$ cat src/rtl/matmul_sp_readback.sv
// ----------------------------------------------------------------------------
// matmul_sp_readback
//
// APB master that reads a rows x cols result matrix out of the matmul
// accelerator scratchpad, one element per APB read, in row-major order.
//   compare mode (mode=0): each element is checked against an expected-value
//                          stream; mismatches are counted and the first one
//                          is located.
//   dump mode    (mode=1): each element is forwarded on an output stream.
//
// Ports
//   clk_i, rst_i           clock, asynchronous active-high reset
//   start_i                start pulse (honoured only when idle)
//   mode_i, sp_sel_i       mode and SP bank, latched at start
//   rows_i, cols_i         matrix dimensions, latched at start
//   psel_o .. pwdata_o     APB request side (read-only master)
//   prdata_i, pready_i,
//   pslverr_i              APB response side
//   exp_data_i/valid/ready expected-value stream (compare mode)
//   rd_data_o/valid/ready  element stream (dump mode)
//   busy_o, done_o         activity and one-cycle completion pulse
//   slverr_o, timeout_o    abort reasons of the last run
//   err_cnt_o              saturating mismatch count
//   first_err_idx_o/vld_o  {sp_sel,row,col} of the first mismatch
// ----------------------------------------------------------------------------
module matmul_sp_readback #(
  parameter int         BUS_WIDTH   = 32,
  parameter int         ADDR_WIDTH  = 32,
  parameter int         DATA_WIDTH  = 32,
  parameter int         MAX_DIM     = 4,
  parameter int         SP_NTARGETS = 4,
  parameter logic [4:0] SP_ADDR     = 5'b10000,
  parameter int         TIMEOUT     = 64,
  parameter int         ERRCNT_W    = 16,
  localparam int        SEL_W       = $clog2(SP_NTARGETS),
  localparam int        POS_W       = $clog2(MAX_DIM),
  localparam int        DIM_W       = POS_W + 1,
  localparam int        IDX_W       = SEL_W + 2 * POS_W
) (
  input  logic                  clk_i,
  input  logic                  rst_i,
  input  logic                  start_i,
  input  logic                  mode_i,
  input  logic [SEL_W-1:0]      sp_sel_i,
  input  logic [DIM_W-1:0]      rows_i,
  input  logic [DIM_W-1:0]      cols_i,
  output logic                  psel_o,
  output logic                  penable_o,
  output logic                  pwrite_o,
  output logic [ADDR_WIDTH-1:0] paddr_o,
  output logic [MAX_DIM-1:0]    pstrb_o,
  output logic [BUS_WIDTH-1:0]  pwdata_o,
  input  logic [BUS_WIDTH-1:0]  prdata_i,
  input  logic                  pready_i,
  input  logic                  pslverr_i,
  input  logic [DATA_WIDTH-1:0] exp_data_i,
  input  logic                  exp_valid_i,
  output logic                  exp_ready_o,
  output logic [DATA_WIDTH-1:0] rd_data_o,
  output logic                  rd_valid_o,
  input  logic                  rd_ready_i,
  output logic                  busy_o,
  output logic                  done_o,
  output logic                  slverr_o,
  output logic                  timeout_o,
  output logic [ERRCNT_W-1:0]   err_cnt_o,
  output logic [IDX_W-1:0]      first_err_idx_o,
  output logic                  first_err_vld_o
);

  localparam int               TO_W    = $clog2(TIMEOUT + 1);
  localparam logic [DIM_W-1:0] DIM_MAX = DIM_W'(MAX_DIM);

  typedef enum logic [2:0] {
    S_IDLE,
    S_SETUP,
    S_ACCESS,
    S_CHECK,
    S_DONE
  } state_t;

  // Mismatch counter sticks at all-ones instead of wrapping.
  function automatic logic [ERRCNT_W-1:0] sat_inc(input logic [ERRCNT_W-1:0] v);
    return (&v) ? v : v + 1'b1;
  endfunction

  state_t                r_state;
  state_t                w_next;

  logic                  r_mode;
  logic [SEL_W-1:0]      r_sel;
  logic [DIM_W-1:0]      r_rows;
  logic [DIM_W-1:0]      r_cols;
  logic [POS_W-1:0]      r_row;
  logic [POS_W-1:0]      r_col;
  logic [DATA_WIDTH-1:0] r_data;
  logic [TO_W-1:0]       r_to_cnt;
  logic [ERRCNT_W-1:0]   r_err_cnt;
  logic [IDX_W-1:0]      r_first_idx;
  logic                  r_first_vld;
  logic                  r_slverr;
  logic                  r_timeout;

  logic                  w_psel;
  logic                  w_penable;
  logic                  w_exp_ready;
  logic                  w_rd_valid;
  logic                  w_busy;
  logic                  w_done;
  logic                  w_accept;
  logic                  w_capture;
  logic                  w_set_slverr;
  logic                  w_set_timeout;
  logic                  w_elem_done;
  logic                  w_dims_bad;
  logic                  w_last_col;
  logic                  w_last_row;
  logic                  w_last;
  logic                  w_mismatch;
  logic [IDX_W-1:0]      w_idx;
  logic [ADDR_WIDTH-1:0] w_paddr;

  assign w_dims_bad = (rows_i == '0) || (cols_i == '0) ||
                      (rows_i > DIM_MAX) || (cols_i > DIM_MAX);

  // Position compares are done one bit wider so a full-size dimension
  // (MAX_DIM) still fits next to the narrower row/col counters.
  assign w_last_col = ({1'b0, r_col} == (r_cols - DIM_W'(1)));
  assign w_last_row = ({1'b0, r_row} == (r_rows - DIM_W'(1)));
  assign w_last     = w_last_col && w_last_row;
  assign w_idx      = {r_sel, r_row, r_col};

  // Only compare mode ever counts; the dump handshake never touches it.
  assign w_mismatch = w_elem_done && !r_mode && (r_data != exp_data_i);

  always_ff @(posedge clk_i or posedge rst_i) begin
    if (rst_i) begin
      r_state <= S_IDLE;
    end else begin
      r_state <= w_next;
    end
  end

  always_comb begin
    w_next        = r_state;
    w_psel        = 1'b0;
    w_penable     = 1'b0;
    w_exp_ready   = 1'b0;
    w_rd_valid    = 1'b0;
    w_busy        = 1'b1;
    w_done        = 1'b0;
    w_accept      = 1'b0;
    w_capture     = 1'b0;
    w_set_slverr  = 1'b0;
    w_set_timeout = 1'b0;
    w_elem_done   = 1'b0;
    case (r_state)
      S_IDLE: begin
        w_busy = 1'b0;
        if (start_i) begin
          w_accept = 1'b1;
          w_next   = w_dims_bad ? S_DONE : S_SETUP;
        end
      end
      S_SETUP: begin
        w_psel = 1'b1;
        w_next = S_ACCESS;
      end
      S_ACCESS: begin
        w_psel    = 1'b1;
        w_penable = 1'b1;
        if (pready_i) begin
          if (pslverr_i) begin
            w_set_slverr = 1'b1;
            w_next       = S_DONE;
          end else begin
            w_capture = 1'b1;
            w_next    = S_CHECK;
          end
        end else if (r_to_cnt == TO_W'(TIMEOUT - 1)) begin
          w_set_timeout = 1'b1;
          w_next        = S_DONE;
        end
      end
      S_CHECK: begin
        if (!r_mode) begin
          w_exp_ready = 1'b1;
          w_elem_done = exp_valid_i;
        end else begin
          w_rd_valid  = 1'b1;
          w_elem_done = rd_ready_i;
        end
        if (w_elem_done) begin
          w_next = w_last ? S_DONE : S_SETUP;
        end
      end
      S_DONE: begin
        w_done = 1'b1;
        w_next = S_IDLE;
      end
      default: begin
        w_next = S_IDLE;
      end
    endcase
  end

  // Address is driven only while the transfer is selected so the bus idles
  // at zero; it is a function of registered state, hence stable from SETUP
  // through the end of ACCESS.
  always_comb begin
    w_paddr = '0;
    if (w_psel) begin
      w_paddr[4:0]        = SP_ADDR;
      w_paddr[5 +: IDX_W] = w_idx;
    end
  end

  always_ff @(posedge clk_i or posedge rst_i) begin
    if (rst_i) begin
      r_mode      <= 1'b0;
      r_sel       <= '0;
      r_rows      <= '0;
      r_cols      <= '0;
      r_row       <= '0;
      r_col       <= '0;
      r_data      <= '0;
      r_to_cnt    <= '0;
      r_err_cnt   <= '0;
      r_first_idx <= '0;
      r_first_vld <= 1'b0;
      r_slverr    <= 1'b0;
      r_timeout   <= 1'b0;
    end else begin
      if (w_accept) begin
        r_mode      <= mode_i;
        r_sel       <= sp_sel_i;
        r_rows      <= rows_i;
        r_cols      <= cols_i;
        r_row       <= '0;
        r_col       <= '0;
        r_err_cnt   <= '0;
        r_first_idx <= '0;
        r_first_vld <= 1'b0;
        r_slverr    <= 1'b0;
        r_timeout   <= 1'b0;
      end

      // Wait-state counter restarts for every transfer.
      if (r_state == S_SETUP) begin
        r_to_cnt <= '0;
      end else if ((r_state == S_ACCESS) && !pready_i) begin
        r_to_cnt <= r_to_cnt + 1'b1;
      end

      if (w_capture) begin
        r_data <= prdata_i[DATA_WIDTH-1:0];
      end
      if (w_set_slverr) begin
        r_slverr <= 1'b1;
      end
      if (w_set_timeout) begin
        r_timeout <= 1'b1;
      end

      if (w_mismatch) begin
        r_err_cnt <= sat_inc(r_err_cnt);
        if (!r_first_vld) begin
          r_first_vld <= 1'b1;
          r_first_idx <= w_idx;
        end
      end

      if (w_elem_done) begin
        if (w_last_col) begin
          r_col <= '0;
          r_row <= r_row + 1'b1;
        end else begin
          r_col <= r_col + 1'b1;
        end
      end
    end
  end

  assign psel_o          = w_psel;
  assign penable_o       = w_penable;
  assign pwrite_o        = 1'b0;
  assign paddr_o         = w_paddr;
  assign pstrb_o         = '0;
  assign pwdata_o        = '0;
  assign exp_ready_o     = w_exp_ready;
  assign rd_data_o       = r_data;
  assign rd_valid_o      = w_rd_valid;
  assign busy_o          = w_busy;
  assign done_o          = w_done;
  assign slverr_o        = r_slverr;
  assign timeout_o       = r_timeout;
  assign err_cnt_o       = r_err_cnt;
  assign first_err_idx_o = r_first_idx;
  assign first_err_vld_o = r_first_vld;

endmodule

$ cat config.mk
export PLATFORM = asap7
export DESIGN_NAME = matmul_sp_readback
export DESIGN_NICKNAME = d
export VERILOG_FILES = /design/src/rtl/matmul_sp_readback.sv
export SDC_FILE = /design/constraint.sdc
export NUM_CORES = 1
export LEC_CHECK = 0
export ABC_AREA = 1
export BUFFER_PORTS_ARGS = -buffer_cell BUFx4_ASAP7_75t_R
export CORE_AREA = 0.8 0.8 13.2 13.4
export CORNER = TC
export CTS_BUF_LIST = BUFx16f_ASAP7_75t_R
export DETAILED_ROUTE_END_ITERATION = 6
export DIE_AREA = 0 0 14 14.2
export PLACE_DENSITY = 0.86
export REMOVE_ABC_BUFFERS = 1
export SLEW_MARGIN = 20
export SYNTH_ARGS = -nofsm -noshare
export SYNTH_HDL_FRONTEND = slang
export SYNTH_SLANG_ARGS = --single-unit
$ cat constraint.sdc
# times in ps, capacitances in fF
create_clock -name clk_i -period 505 [get_ports clk_i]
set_clock_uncertainty 5 [all_clocks]
set_input_delay 75.75 -clock clk_i [delete_from_list [all_inputs] [get_ports clk_i]]
set_output_delay 75.75 -clock clk_i [all_outputs]
set_load 0.5 [all_outputs]
==> results.md, run 1 <==
* Wire length of the first global-routing pass at 2330 um
* Kind of critical path: register to output port
* Multi-input gate area at 33.9 um^2
* Horizontal die dimension at 14 um
* Portion of total power attributed to sequential cells at 33.2%
* Hold buffer count at cts at 0
* Setup slack of the most critical reg-to-reg path at 169 ps
* Number of fillers in the final layout at 823
* Cell with the most instances on the worst path: INVx1
* Total Die Area at 199 um^2
* Routed vias at 5167
* Final WL at 1460 um
* Clock root cell: BUFx16f
* Tightest slew margin relative to the limit at 46.4%
* DRC at 0
* Post-Syn Area per Cell at 0.130 um^2
* Share of post-route cells with drive strength above 1 at 32.3%
* DP Area at 93.0 um^2
* Register clock-pin slew on the reported worst setup and hold paths at 11 ps
* Cell area after technology mapping at 74.5 um^2
* Final Hold Vio Count at 0
* Aggregate global routing overflow at 0
* Area delta synth->final at 29.3%
* Synthesis Warnings at 1
* Shortest clock period the worst path allows after layout at 388 ps
* Setup repair after global routing missed its margin: false
* Core area at 154 um^2
* Count of TritonRoute iterations in the first routing pass at 4
* Number of rows created at floorplan at 46
* Later-pin clock latency in the skew report at 47 ps
* Ordered cell list for the critical path: INVx1 > AND3x1 > INVx1 > NAND2x1 > AND2x2 > BUFx4
* Overall die height at 14.2 um
* Peak supply drop at 3.08 mV
* Global placer's final weighted congestion at 0.550
* Final worst-path cycle share at 76.8%
* Crit start category: register
* TritonCTS clock tree: built
* Pre-CTS WS at 168 ps
* Proportion of power drawn by the clock network at 22.6%
* Net switching fraction of the power at 33.9%
* Req. time, crit path at 424 ps
* Drt via density at 5.76
* Outcome: finished clean
* Combinational group share of total power at 44.2%
* Design Area, Final at 96.4 um^2
* Setup TNS at 0 ps
* Maximum number of pins on one net before global-route repair at 49
* Count of buffers inserted at the top-level ports at 149
* Synthesized flop and latch total at 80
* Maximum count of clock buffers along a single path at 2
* # Max-Cap Violations at 0
* HPWL after DPL at 1150 um
* Net switching power at 0.000308 W
* Highest-count cells in the layout ignoring fill and taps: BUFx4 (149), INVx1 (82), DFFASRHQNx1 (80), TIEHIx1 (80), TIELOx1 (62)
* Via count of the first global-routing pass at 5154
* Arrival time reported for the critical path endpoint at 307 ps
* Starting Density at 48.5%
* Cells after synthesis at 573
* Actual slew at the worst max-slew pin at 172 ps
* Post-Layout Cell Count at 897
* Distinct cell type count after synthesis at 36
* Class of the most critical hold timing path: register to register
* Final #Nets at 880
* Count of buffers added by post-CTS timing repair for setup at 0
* Finished Core Util at 62.7%
* Number of clock sinks seen by CTS at 80
* Portion of the post-synthesis area used by sequential elements at 40.7%
* Final setup slack of the worst path at 117 ps
* All-layer global routing usage at 9.25%
* Number of DRC markers in iteration 0 at 106
* Endpoints failing setup at 0
* Crit path capture type: output port
* Post-cts gate resize count at 0
* Number of H-tree branching levels at 3
* Critical-path cell with the highest stage delay: DFFASRHQNx1
* Internal Dissipation at 0.000601 W
* Largest driver fanout on the critical path at 8
* Number of nets still failing antenna checks after routing at 0
* ANT cells at 0
* Largest incremental delay on the critical path at 71 ps
* Drt wl/cell at 1.63 um
* Sequential cell area in the final layout at 30.3 um^2
* Cell count after placement at 881
* Ports placed on the boundary at 212
* Inserted Clock Buffers at 9
* Maximum achievable frequency at 2580 MHz
* Final-report max-slew violation count at 0
* Power density relative to cell area at 9430 nW/um^2
* Most common cell after layout, fill and taps aside: BUFx4
* P_leak at 74.2 nW
-- final timing paths --
kind / startpoint / endpoint / depth (start not counted)
worst max-delay path: r_state[0]$_DFFE_PP0P_ / paddr_o[5] / 6
worst min-delay path: r_sel[1]$_DFFE_PP0P_ / first_err_idx_o[5]$_DFF_PP0_ / 1
worst max register to register: r_state[1]$_DFFE_PP0P_ / rd_data_o[3]$_DFFE_PP0P_ / 6
worst min register to register: r_sel[1]$_DFFE_PP0P_ / first_err_idx_o[5]$_DFF_PP0_ / 1
max in group asynchronous: rst_i / r_to_cnt[1]$_DFFE_PP0P_ / 3
min in group asynchronous: rst_i / err_cnt_o[5]$_DFFE_PP0P_ / 2
-- flip-flops by register name, indices dropped and copies added (netlist names) --
name	count
r_col	2
first_err_vld_o	1
first_err_idx_o	6
r_row	2
r_mode	1
err_cnt_o	16
timeout_o	1
r_sel	2
r_rows	3
r_to_cnt	7
r_state	3
slverr_o	1
rd_data_o	32
r_cols	3
-- routing by layer --
layer / routed length, um / part of all wire, % / global-route usage (%)
M5: 130 / 8.9 / 5.12
M6: 0 / 0 / 0
M2: 503 / 34 / 18.6
M7: 0 / 0 / 0
M4: 168 / 12 / 4.39
M3: 655 / 45 / 17.7
-- layout make-up --
class                           count  share of cell area, %
Tap cell                           92                   2.78
Sequential cell                    80                   31.5
Clock inverter                      7                  0.469
Inverter                           93                   4.42
Multi-Input combinational cell    321                   35.2
Tie cell                          142                   6.44
Clock buffer                        9                   3.00
Timing Repair Buffer              153                   16.3
-- logic make-up (layout without fill, tap and decap cells) --
kind of cell	Yosys count	in the layout	synth area share (%)
AND/OR/NAND/NOR	174	174	21.8
buffers and inverters	170	262	13.7
AO/OA/AOI/OAI	101	101	13.8
flip-flops	80	80	40.7
XOR/XNOR	46	46	9.90
other	2	142	0.117
-- critical path, delay by kind of cell, from the launching register on --
kind | cells | cell delay (ps)
AND/OR/NAND/NOR | 3 | 115
buffers and inverters | 3 | 72
flip-flops | 1 | 71
-- cells in the mapped netlist --
cell / number / area (um^2)
BUFx6f: 2 / 0.292
AND3x1: 21 / 1.84
AO22x1: 1 / 0.131
INVx1: 83 / 3.63
AND4x1: 3 / 0.306
BUFx3: 4 / 0.350
XOR2x2: 45 / 7.22
TIEHIx1: 1 / 0.0437
DFFASRHQNx1: 80 / 30.3
NOR2x1: 59 / 5.16
AOI22x1: 1 / 0.146
AND4x2: 1 / 0.117
OAI22x1: 1 / 0.146
INVx4: 1 / 0.0875
NAND2x2: 3 / 0.437
OAI21x1: 26 / 3.03
AOI21x1: 8 / 0.933
OR4x1: 1 / 0.102
OA21x2: 5 / 0.510
AO21x1: 53 / 4.64
TIELOx1: 1 / 0.0437
AO221x1: 1 / 0.146
OA211x2: 1 / 0.117
BUFx12f: 1 / 0.262
NAND2x1: 52 / 4.55
OR2x2: 1 / 0.0875
BUFx2: 70 / 5.10
AND2x2: 18 / 1.57
AO32x1: 4 / 0.467
INVx2: 9 / 0.525
NOR2x2: 3 / 0.437
NAND3x2: 1 / 0.292
XNOR2x2: 1 / 0.160
OR3x2: 1 / 0.102
OR3x1: 5 / 0.437
NAND3x1: 5 / 0.802
-- metrics by stage --
stage,hold slack [ps],total power [W]
6_report,50.0,0.000909
5_1_grt,50.3,0.000944
2_1_floorplan,49.8,0.000572
3_5_place_dp,51.9,0.000707
4_1_cts,49.7,0.000913
3_3_place_gp,50.9,0.000700
-- power by group through the flow --
stage,sequential [W],clock (W),combinational (W)
floorplan,0.000296,0,0.000276
global route,0.000307,0.000214,0.000423
finish,0.000302,0.000205,0.000402
CTS,0.000302,0.000207,0.000403
global placement,0.000304,0,0.000397
detailed placement,0.000305,0,0.000402
No activity file was read; power rests on OpenSTA's default activity.
==> run 2, diff against run 1 <==
--- a/config.mk
+++ b/config.mk
@@ -7,11 +7,11 @@
 export LEC_CHECK = 0
 export ABC_AREA = 1
 export BUFFER_PORTS_ARGS = -buffer_cell BUFx4_ASAP7_75t_R
-export CORE_AREA = 0.8 0.8 13.2 13.4
+export CORE_AREA = 0.8 0.8 13.5 13.7
 export CORNER = TC
 export CTS_BUF_LIST = BUFx16f_ASAP7_75t_R
 export DETAILED_ROUTE_END_ITERATION = 6
-export DIE_AREA = 0 0 14 14.2
+export DIE_AREA = 0 0 14.3 14.5
 export PLACE_DENSITY = 0.86
 export REMOVE_ABC_BUFFERS = 1
 export SLEW_MARGIN = 20
==> constraint.sdc (replaced) <==
# times in ps, capacitances in fF
create_clock -name clk_i -period 325 [get_ports clk_i]
set_clock_uncertainty 5 [all_clocks]
set_input_delay 48.75 -clock clk_i [delete_from_list [all_inputs] [get_ports clk_i]]
set_output_delay 48.75 -clock clk_i [all_outputs]
set_load 0.5 [all_outputs]
==> run 2 against run 1 <==
Sequential share of layout area decreased by 0.27 points; register-to-register slack got worse by 150 ps; die area grew 4.3%.
==> results.md, run 2 (synthesized netlist as in run 1, its figures left out) <==
* Outcome: finished clean
* Wire length the detailed router placed on M2 at 512 um (+1.8%)
* TritonCTS clock tree: built
* Crit path capture type: output port
* Most common cell after layout, fill and taps aside: BUFx4
* Starting Density at 46.3% (-2.2 points)
* Actual slew at the worst max-slew pin at 117 ps (-54.3 ps)
* Endpoints failing setup at 0 (unchanged)
* Peak supply drop at 4.95 mV (+60%)
* Final #Nets at 887 (+0.80%)
* Number of rows created at floorplan at 47 (+2.2%)
* HPWL after DPL at 1160 um (+0.87%)
* Ordered cell list for the critical path: INVx1 > AND3x2 > INVx2 > NAND2x2 > AND2x2 > BUFx4
* Later-pin clock latency in the skew report at 48 ps (about the same)
* # Max-Cap Violations at 0 (unchanged)
* Number of DRC markers in iteration 0 at 80 (-25%)
* Global placer's final weighted congestion at 0.558 (+1.4%)
* Maximum count of clock buffers along a single path at 2 (unchanged)
* Total Die Area at 207 um^2 (+4.3%)
* Maximum achievable frequency at 3220 MHz
* Crit start category: register
* Class of the most critical hold timing path: primary input to register
* Horizontal die dimension at 14.3 um (+2.1%)
* Multi-input gate area at 34.0 um^2 (+0.26%)
* Register clock-pin slew on the reported worst setup and hold paths at 11 ps (about the same)
* Aggregate global routing overflow at 0 (unchanged)
* Final hold slack at 24.1 ps (-25.9 ps)
* Count of buffering cells on the critical path with inverters included at 3 (unchanged)
* Detailed-routed wire length on M3 at 633 um (-3.4%)
* Arrival time reported for the critical path endpoint at 257 ps (-51 ps)
* Count of TritonRoute iterations in the first routing pass at 3 (-1)
* Max reg flops at 32 (unchanged)
* Kind of critical path: register to output port
* Number of nets still failing antenna checks after routing at 0 (unchanged)
* Highest-count cells in the layout ignoring fill and taps: BUFx4 (149), INVx1 (81), DFFASRHQNx1 (80), TIEHIx1 (80), TIELOx1 (62)
* Share of post-route cells with drive strength above 1 at 33.3% (+0.99 points)
* Cell count after placement at 889 (+0.91%)
* Final-report max-slew violation count at 0 (unchanged)
* Number of H-tree branching levels at 3 (unchanged)
* Setup repair after global routing missed its margin: false
* Sequential cell area in the final layout at 30.3 um^2 (unchanged)
* Core area at 161 um^2 (+4.9%)
* Final WL at 1450 um (-0.82%)
* Tightest slew margin relative to the limit at 63.3% (+17 points)
* P_leak at 75.9 nW (+2.4%)
* Clock root cell: BUFx16f
* Critical-path cell with the highest stage delay: DFFASRHQNx1
* Req. time, crit path at 271 ps (-153 ps)
* Ports placed on the boundary at 212 (unchanged)
* Via count of the first global-routing pass at 5150 (-0.078%)
* Final Hold Vio Count at 0 (unchanged)
* Hold buffer count at cts at 0 (unchanged)
* Largest delay share family, worst path: simple AND/OR/NAND/NOR gates
* M4 Wirelength at 178 um (+6.0%)
* Routed vias at 5150 (-0.33%)
* Overall die height at 14.5 um (+2.1%)
* Area delta synth->final at 30.4%
* Sum of internal, switching and leakage power at 0.00142 W (+56%)
* Post-Layout Cell Count at 905 (+0.89%)
* ANT cells at 0 (unchanged)
* Number of clock sinks seen by CTS at 80 (unchanged)
* All-layer global routing usage at 8.70% (-0.54 points)
* DRC at 0 (unchanged)
* Drt via density at 5.69 (-1.2%)
* Drt wl/cell at 1.60 um (-1.7%)
* Number of fillers in the final layout at 865 (+5.1%)
* Largest driver fanout on the critical path at 8 (unchanged)
* Wire length of the first global-routing pass at 2330 um (about the same)
* Inserted Clock Buffers at 9 (unchanged)
* Count of buffers inserted at the top-level ports at 149 (unchanged)
* Largest incremental delay on the critical path at 64 ps (-7 ps)
* Final worst-path cycle share at 95.5%
* Shortest clock period the worst path allows after layout at 310 ps
* Maximum number of pins on one net before global-route repair at 57 (+16%)
* Power density relative to cell area at 14600 nW/um^2 (+54%)
==> run 2: cell types whose count changed in the layout (fill, tap and decap cells not counted), sizes merged <==
| cell | delta |
|---|---|
| INV | -1 |
| BUF | +7 |
==> run 2: routing by layer <==
metal / track usage, % / share of wire (%)
M7: 0 / 0
M2: 18.2 / 35
M3: 15.9 / 44
M5: 4.85 / 8.4
M4: 4.28 / 12
M6: 0 / 0
==> run 2: repair_timing <==
action | 4_1_cts | 5_1_grt
pin swaps | 0 | 1
setup buffers | 1 | 0
gates resized for setup | 2 | 4
endpoints found under the setup margin | 8 | 8
gates cloned | 0 | 0
==> run 2: worst paths after layout <==
path | to | slack [ps] | depth (start not counted) | startpoint
worst max-delay path | paddr_o[5] | 15 | 6 | r_state[1]$_DFFE_PP0P_
worst min-delay path | rd_data_o[17]$_DFFE_PP0P_ | 24 | 2 | prdata_i[17]
worst max register to register | err_cnt_o[13]$_DFFE_PP0P_ | 16 | 8 | r_state[1]$_DFFE_PP0P_
worst min register to register | first_err_idx_o[5]$_DFF_PP0_ | 51 | 1 | r_sel[1]$_DFFE_PP0P_
max in group asynchronous | rd_data_o[1]$_DFFE_PP0P_ | 182 | 3 | rst_i
min in group asynchronous | err_cnt_o[12]$_DFFE_PP0P_ | 26 | 2 | rst_i
==> run 2: final cells by class <==
cell class	instances	area share (%)
Tie cell	142	6.39
Clock buffer	9	2.97
Multi-Input combinational cell	321	34.9
Sequential cell	80	31.2
Clock inverter	6	0.375
Inverter	93	4.41
Timing Repair Buffer	160	16.9
Tap cell	94	2.82
==> run 2: power breakdown <==
group          switching, W  internal, W  total, W
clock              0.000121     0.000194  0.000316
sequential        0.0000959     0.000370  0.000466
combinational      0.000258     0.000376  0.000634
==> run 2: per-stage QoR <==
stage | cell area (um^2) | setup WS (ps) | utilization (%) | setup TNS [ps]
finish | 97.2 | 14.6 | 60.4 | 0
global placement | 93.7 | 14.1 | 58.2 | 0
global route | 97.2 | 4.45 | 60.4 | 0
detailed placement | 93.7 | 11.3 | 58.2 | 0
CTS | 97.1 | 2.86 | 60.3 | 0
floorplan | 74.7 | -37.2 | - | -618
==> run 3, diff against run 2 <==
--- a/config.mk
+++ b/config.mk
@@ -7,12 +7,14 @@
 export LEC_CHECK = 0
 export ABC_AREA = 1
 export BUFFER_PORTS_ARGS = -buffer_cell BUFx4_ASAP7_75t_R
-export CORE_AREA = 0.8 0.8 13.5 13.7
+export CELL_PAD_IN_SITES_DETAIL_PLACEMENT = 0
+export CELL_PAD_IN_SITES_GLOBAL_PLACEMENT = 1
+export CORE_AREA = 0.8 0.8 15.5 15.7
 export CORNER = TC
 export CTS_BUF_LIST = BUFx16f_ASAP7_75t_R
 export DETAILED_ROUTE_END_ITERATION = 6
-export DIE_AREA = 0 0 14.3 14.5
-export PLACE_DENSITY = 0.86
+export DIE_AREA = 0 0 16.3 16.5
+export PLACE_DENSITY = 0.85
 export REMOVE_ABC_BUFFERS = 1
 export SLEW_MARGIN = 20
 export SYNTH_ARGS = -nofsm -noshare
==> constraint.sdc (replaced) <==
# times in ps, capacitances in fF
create_clock -name clk_i -period 325 [get_ports clk_i]
set_clock_uncertainty 5 [all_clocks]
set_input_delay 16.25 -clock clk_i [delete_from_list [all_inputs] [get_ports clk_i]]
set_output_delay 16.25 -clock clk_i [all_outputs]
set_load 0.5 [all_outputs]
==> run 3 against run 2 <==
Cell count is 6.0% higher; setup slack worse by 2.9 ps; maximum frequency down 0.92%; critical endpoint unchanged; largest cell class unchanged.
==> results.md, run 3 (synthesized netlist as in run 1, its figures left out) <==
* Outcome: finished clean
* Peak supply drop at 4.31 mV (-13%)
* Final Hold Vio Count at 0 (unchanged)
* All-layer global routing usage at 7.02% (-1.7 points)
* Endpoints failing setup at 0 (unchanged)
* Max reg flops at 32 (unchanged)
* Count of buffers added by post-CTS timing repair for setup at 0 (-1)
* Routed vias at 5373 (+4.3%)
* Total Die Area at 269 um^2 (+30%)
* Cell count after placement at 907 (+2.0%)
* Aggregate global routing overflow at 0 (unchanged)
* Later-pin clock latency in the skew report at 49 ps (about the same)
* Arrival time reported for the critical path endpoint at 292 ps (+35 ps)
* Sequential cell area in the final layout at 30.3 um^2 (unchanged)
* Number of clock sinks seen by CTS at 80 (unchanged)
* Crit path capture type: output port
* Shortest clock period the worst path allows after layout at 313 ps (+2.88 ps)
* Finished Core Util at 46.0% (-14 points)
* Req. time, crit path at 304 ps (+33 ps)
* Number of DRC markers in iteration 0 at 125 (+56%)
* Detailed-routed wire length on M3 at 684 um (+8.1%)
* Inserted Clock Buffers at 9 (unchanged)
* Post-Layout Cell Count at 959 (+6.0%)
* Maximum count of clock buffers along a single path at 2 (unchanged)
* Actual slew at the worst max-slew pin at 141 ps (+23.6 ps)
* Global placer's final weighted congestion at 0.534 (-4.2%)
* Register clock-pin slew on the reported worst setup and hold paths at 13 ps (about the same)
* Largest driver fanout on the critical path at 8 (unchanged)
* P_leak at 78.2 nW (+2.9%)
* M4 Wirelength at 168 um (-5.6%)
* Final-report max-slew violation count at 0 (unchanged)
* Number of H-tree branching levels at 3 (unchanged)
* TritonCTS clock tree: built
* Share of post-route cells with drive strength above 1 at 35.9% (+2.6 points)
* Number of fillers in the final layout at 1139 (+32%)
* Core area at 218 um^2 (+35%)
* Final worst-path cycle share at 96.4% (+0.88 points)
* Kind of critical path: register to output port
* # Max-Cap Violations at 0 (unchanged)
* DRC at 0 (unchanged)
* Tightest slew margin relative to the limit at 56.0% (-7.4 points)
* Multi-input gate area at 33.9 um^2 (about the same)
* DP Area at 94.3 um^2 (+0.56%)
* Wire length of the first global-routing pass at 2420 um (+3.8%)
* HPWL after DPL at 1170 um (+0.79%)
* Setup repair after global routing missed its margin: false
* Crit start category: register
* Most common cell after layout, fill and taps aside: BUFx4
* Clock root cell: BUFx16f
* Final WL at 1540 um (+6.5%)
* Pre-CTS WS at 8.59 ps (-2.69 ps)
* Horizontal die dimension at 16.3 um (+14%)
* Design Area, Final at 100 um^2 (+3.3%)
* Via count of the first global-routing pass at 5258 (+2.1%)
* Wire length the detailed router placed on M2 at 581 um (+13%)
* Area delta synth->final at 34.7%
* Count of TritonRoute iterations in the first routing pass at 4 (+1)
* Maximum achievable frequency at 3190 MHz (-0.92%)
* Class of the most critical hold timing path: primary input to register
* Number of rows created at floorplan at 55 (+17%)
* Number of nets still failing antenna checks after routing at 0 (unchanged)
* ANT cells at 0 (unchanged)
* Overall die height at 16.5 um (+14%)
* Final #Nets at 924 (+4.2%)
* Drt wl/cell at 1.61 um (+0.50%)
* Starting Density at 34.2% (-12 points)
* Drt via density at 5.60 (-1.5%)
* Final setup slack of the worst path at 11.7 ps (-2.88 ps)
* Power density relative to cell area at 14400 nW/um^2 (-1.1%)
* Maximum number of pins on one net before global-route repair at 81 (+42%)
* Highest-count cells in the layout ignoring fill and taps: BUFx4 (149), INVx1 (82), DFFASRHQNx1 (80), TIEHIx1 (80), TIELOx1 (62)
* Ports placed on the boundary at 212 (unchanged)
* Count of buffers inserted at the top-level ports at 149 (unchanged)
run 3: cell count changes in the layout (fill, tap and decap cells not counted), sizes merged:
| cell | previous run | this run |
|---|---|---|
| BUF | 169 | 206 |
| INV | 99 | 100 |
run 3: layout make-up:
type	instances	share of cell area, %
timing repair buffer	197	18.9
tie	142	6.19
sequential	80	30.2
clock buffer	9	2.88
clock inverter	7	0.566
inverter	93	4.24
tap	110	3.19
multi-input combinational	321	33.8
run 3: per-stage QoR:
stage	setup TNS (ps)	total power, W	hold slack (ps)
after floorplan	-618	0.000888	19.2
after global placement	0	0.00111	43.4
after detailed placement	0	0.00111	43.7
after CTS	0	0.00146	4.13
after global routing	0	0.00150	4.89
final	0	0.00145	5.15
run 3: final timing paths:
path                                           start                      endpoint  slack, ps  depth (start not counted)
min reg2reg                     r_sel[0]$_DFFE_PP0P_  first_err_idx_o[4]$_DFF_PP0_         50                          1
max                           r_state[0]$_DFFE_PP0P_                    paddr_o[5]         12                          6
min in group asynchronous                      rst_i      err_cnt_o[1]$_DFFE_PP0P_          8                          3
max reg2reg                rd_data_o[17]$_DFFE_PP0P_     err_cnt_o[13]$_DFFE_PP0P_         16                          9
max in group asynchronous                      rst_i       r_to_cnt[1]$_DFFE_PP0P_        264                          3
min                                      sp_sel_i[0]          r_sel[0]$_DFFE_PP0P_          5                          3
run 3: routing by layer:
metal | GRT usage [%] | share of wire [%]
M7 | 0 | 0
M6 | 0 | 0
M5 | 3.00 | 6.8
M4 | 3.24 | 11
M3 | 13.2 | 44
M2 | 15.2 | 38
run 3: power breakdown:
part	internal (W)	switching, W	leakage, nW
Sequential	0.000369	0.0000928	12.9
Clock	0.000199	0.000135	5.24
Combinational	0.000386	0.000262	60.0
Total	0.000955	0.000490	78.2
run 3: critical path, cell delays in order, from the launching register on:
cell,delay [ps]
DFFASRHQNx1,71
INVx1,15
AND3x1,35
INVx1,36
NAND2x2,34
AND2x2,28
BUFx4,23
run 3: timing repair:
action | in CTS | in global routing
resized for setup | 1 | 0
hold endpoints to repair | 35 | 0
hold buffers | 36 | 0
endpoints found under the setup margin | 6 | 0
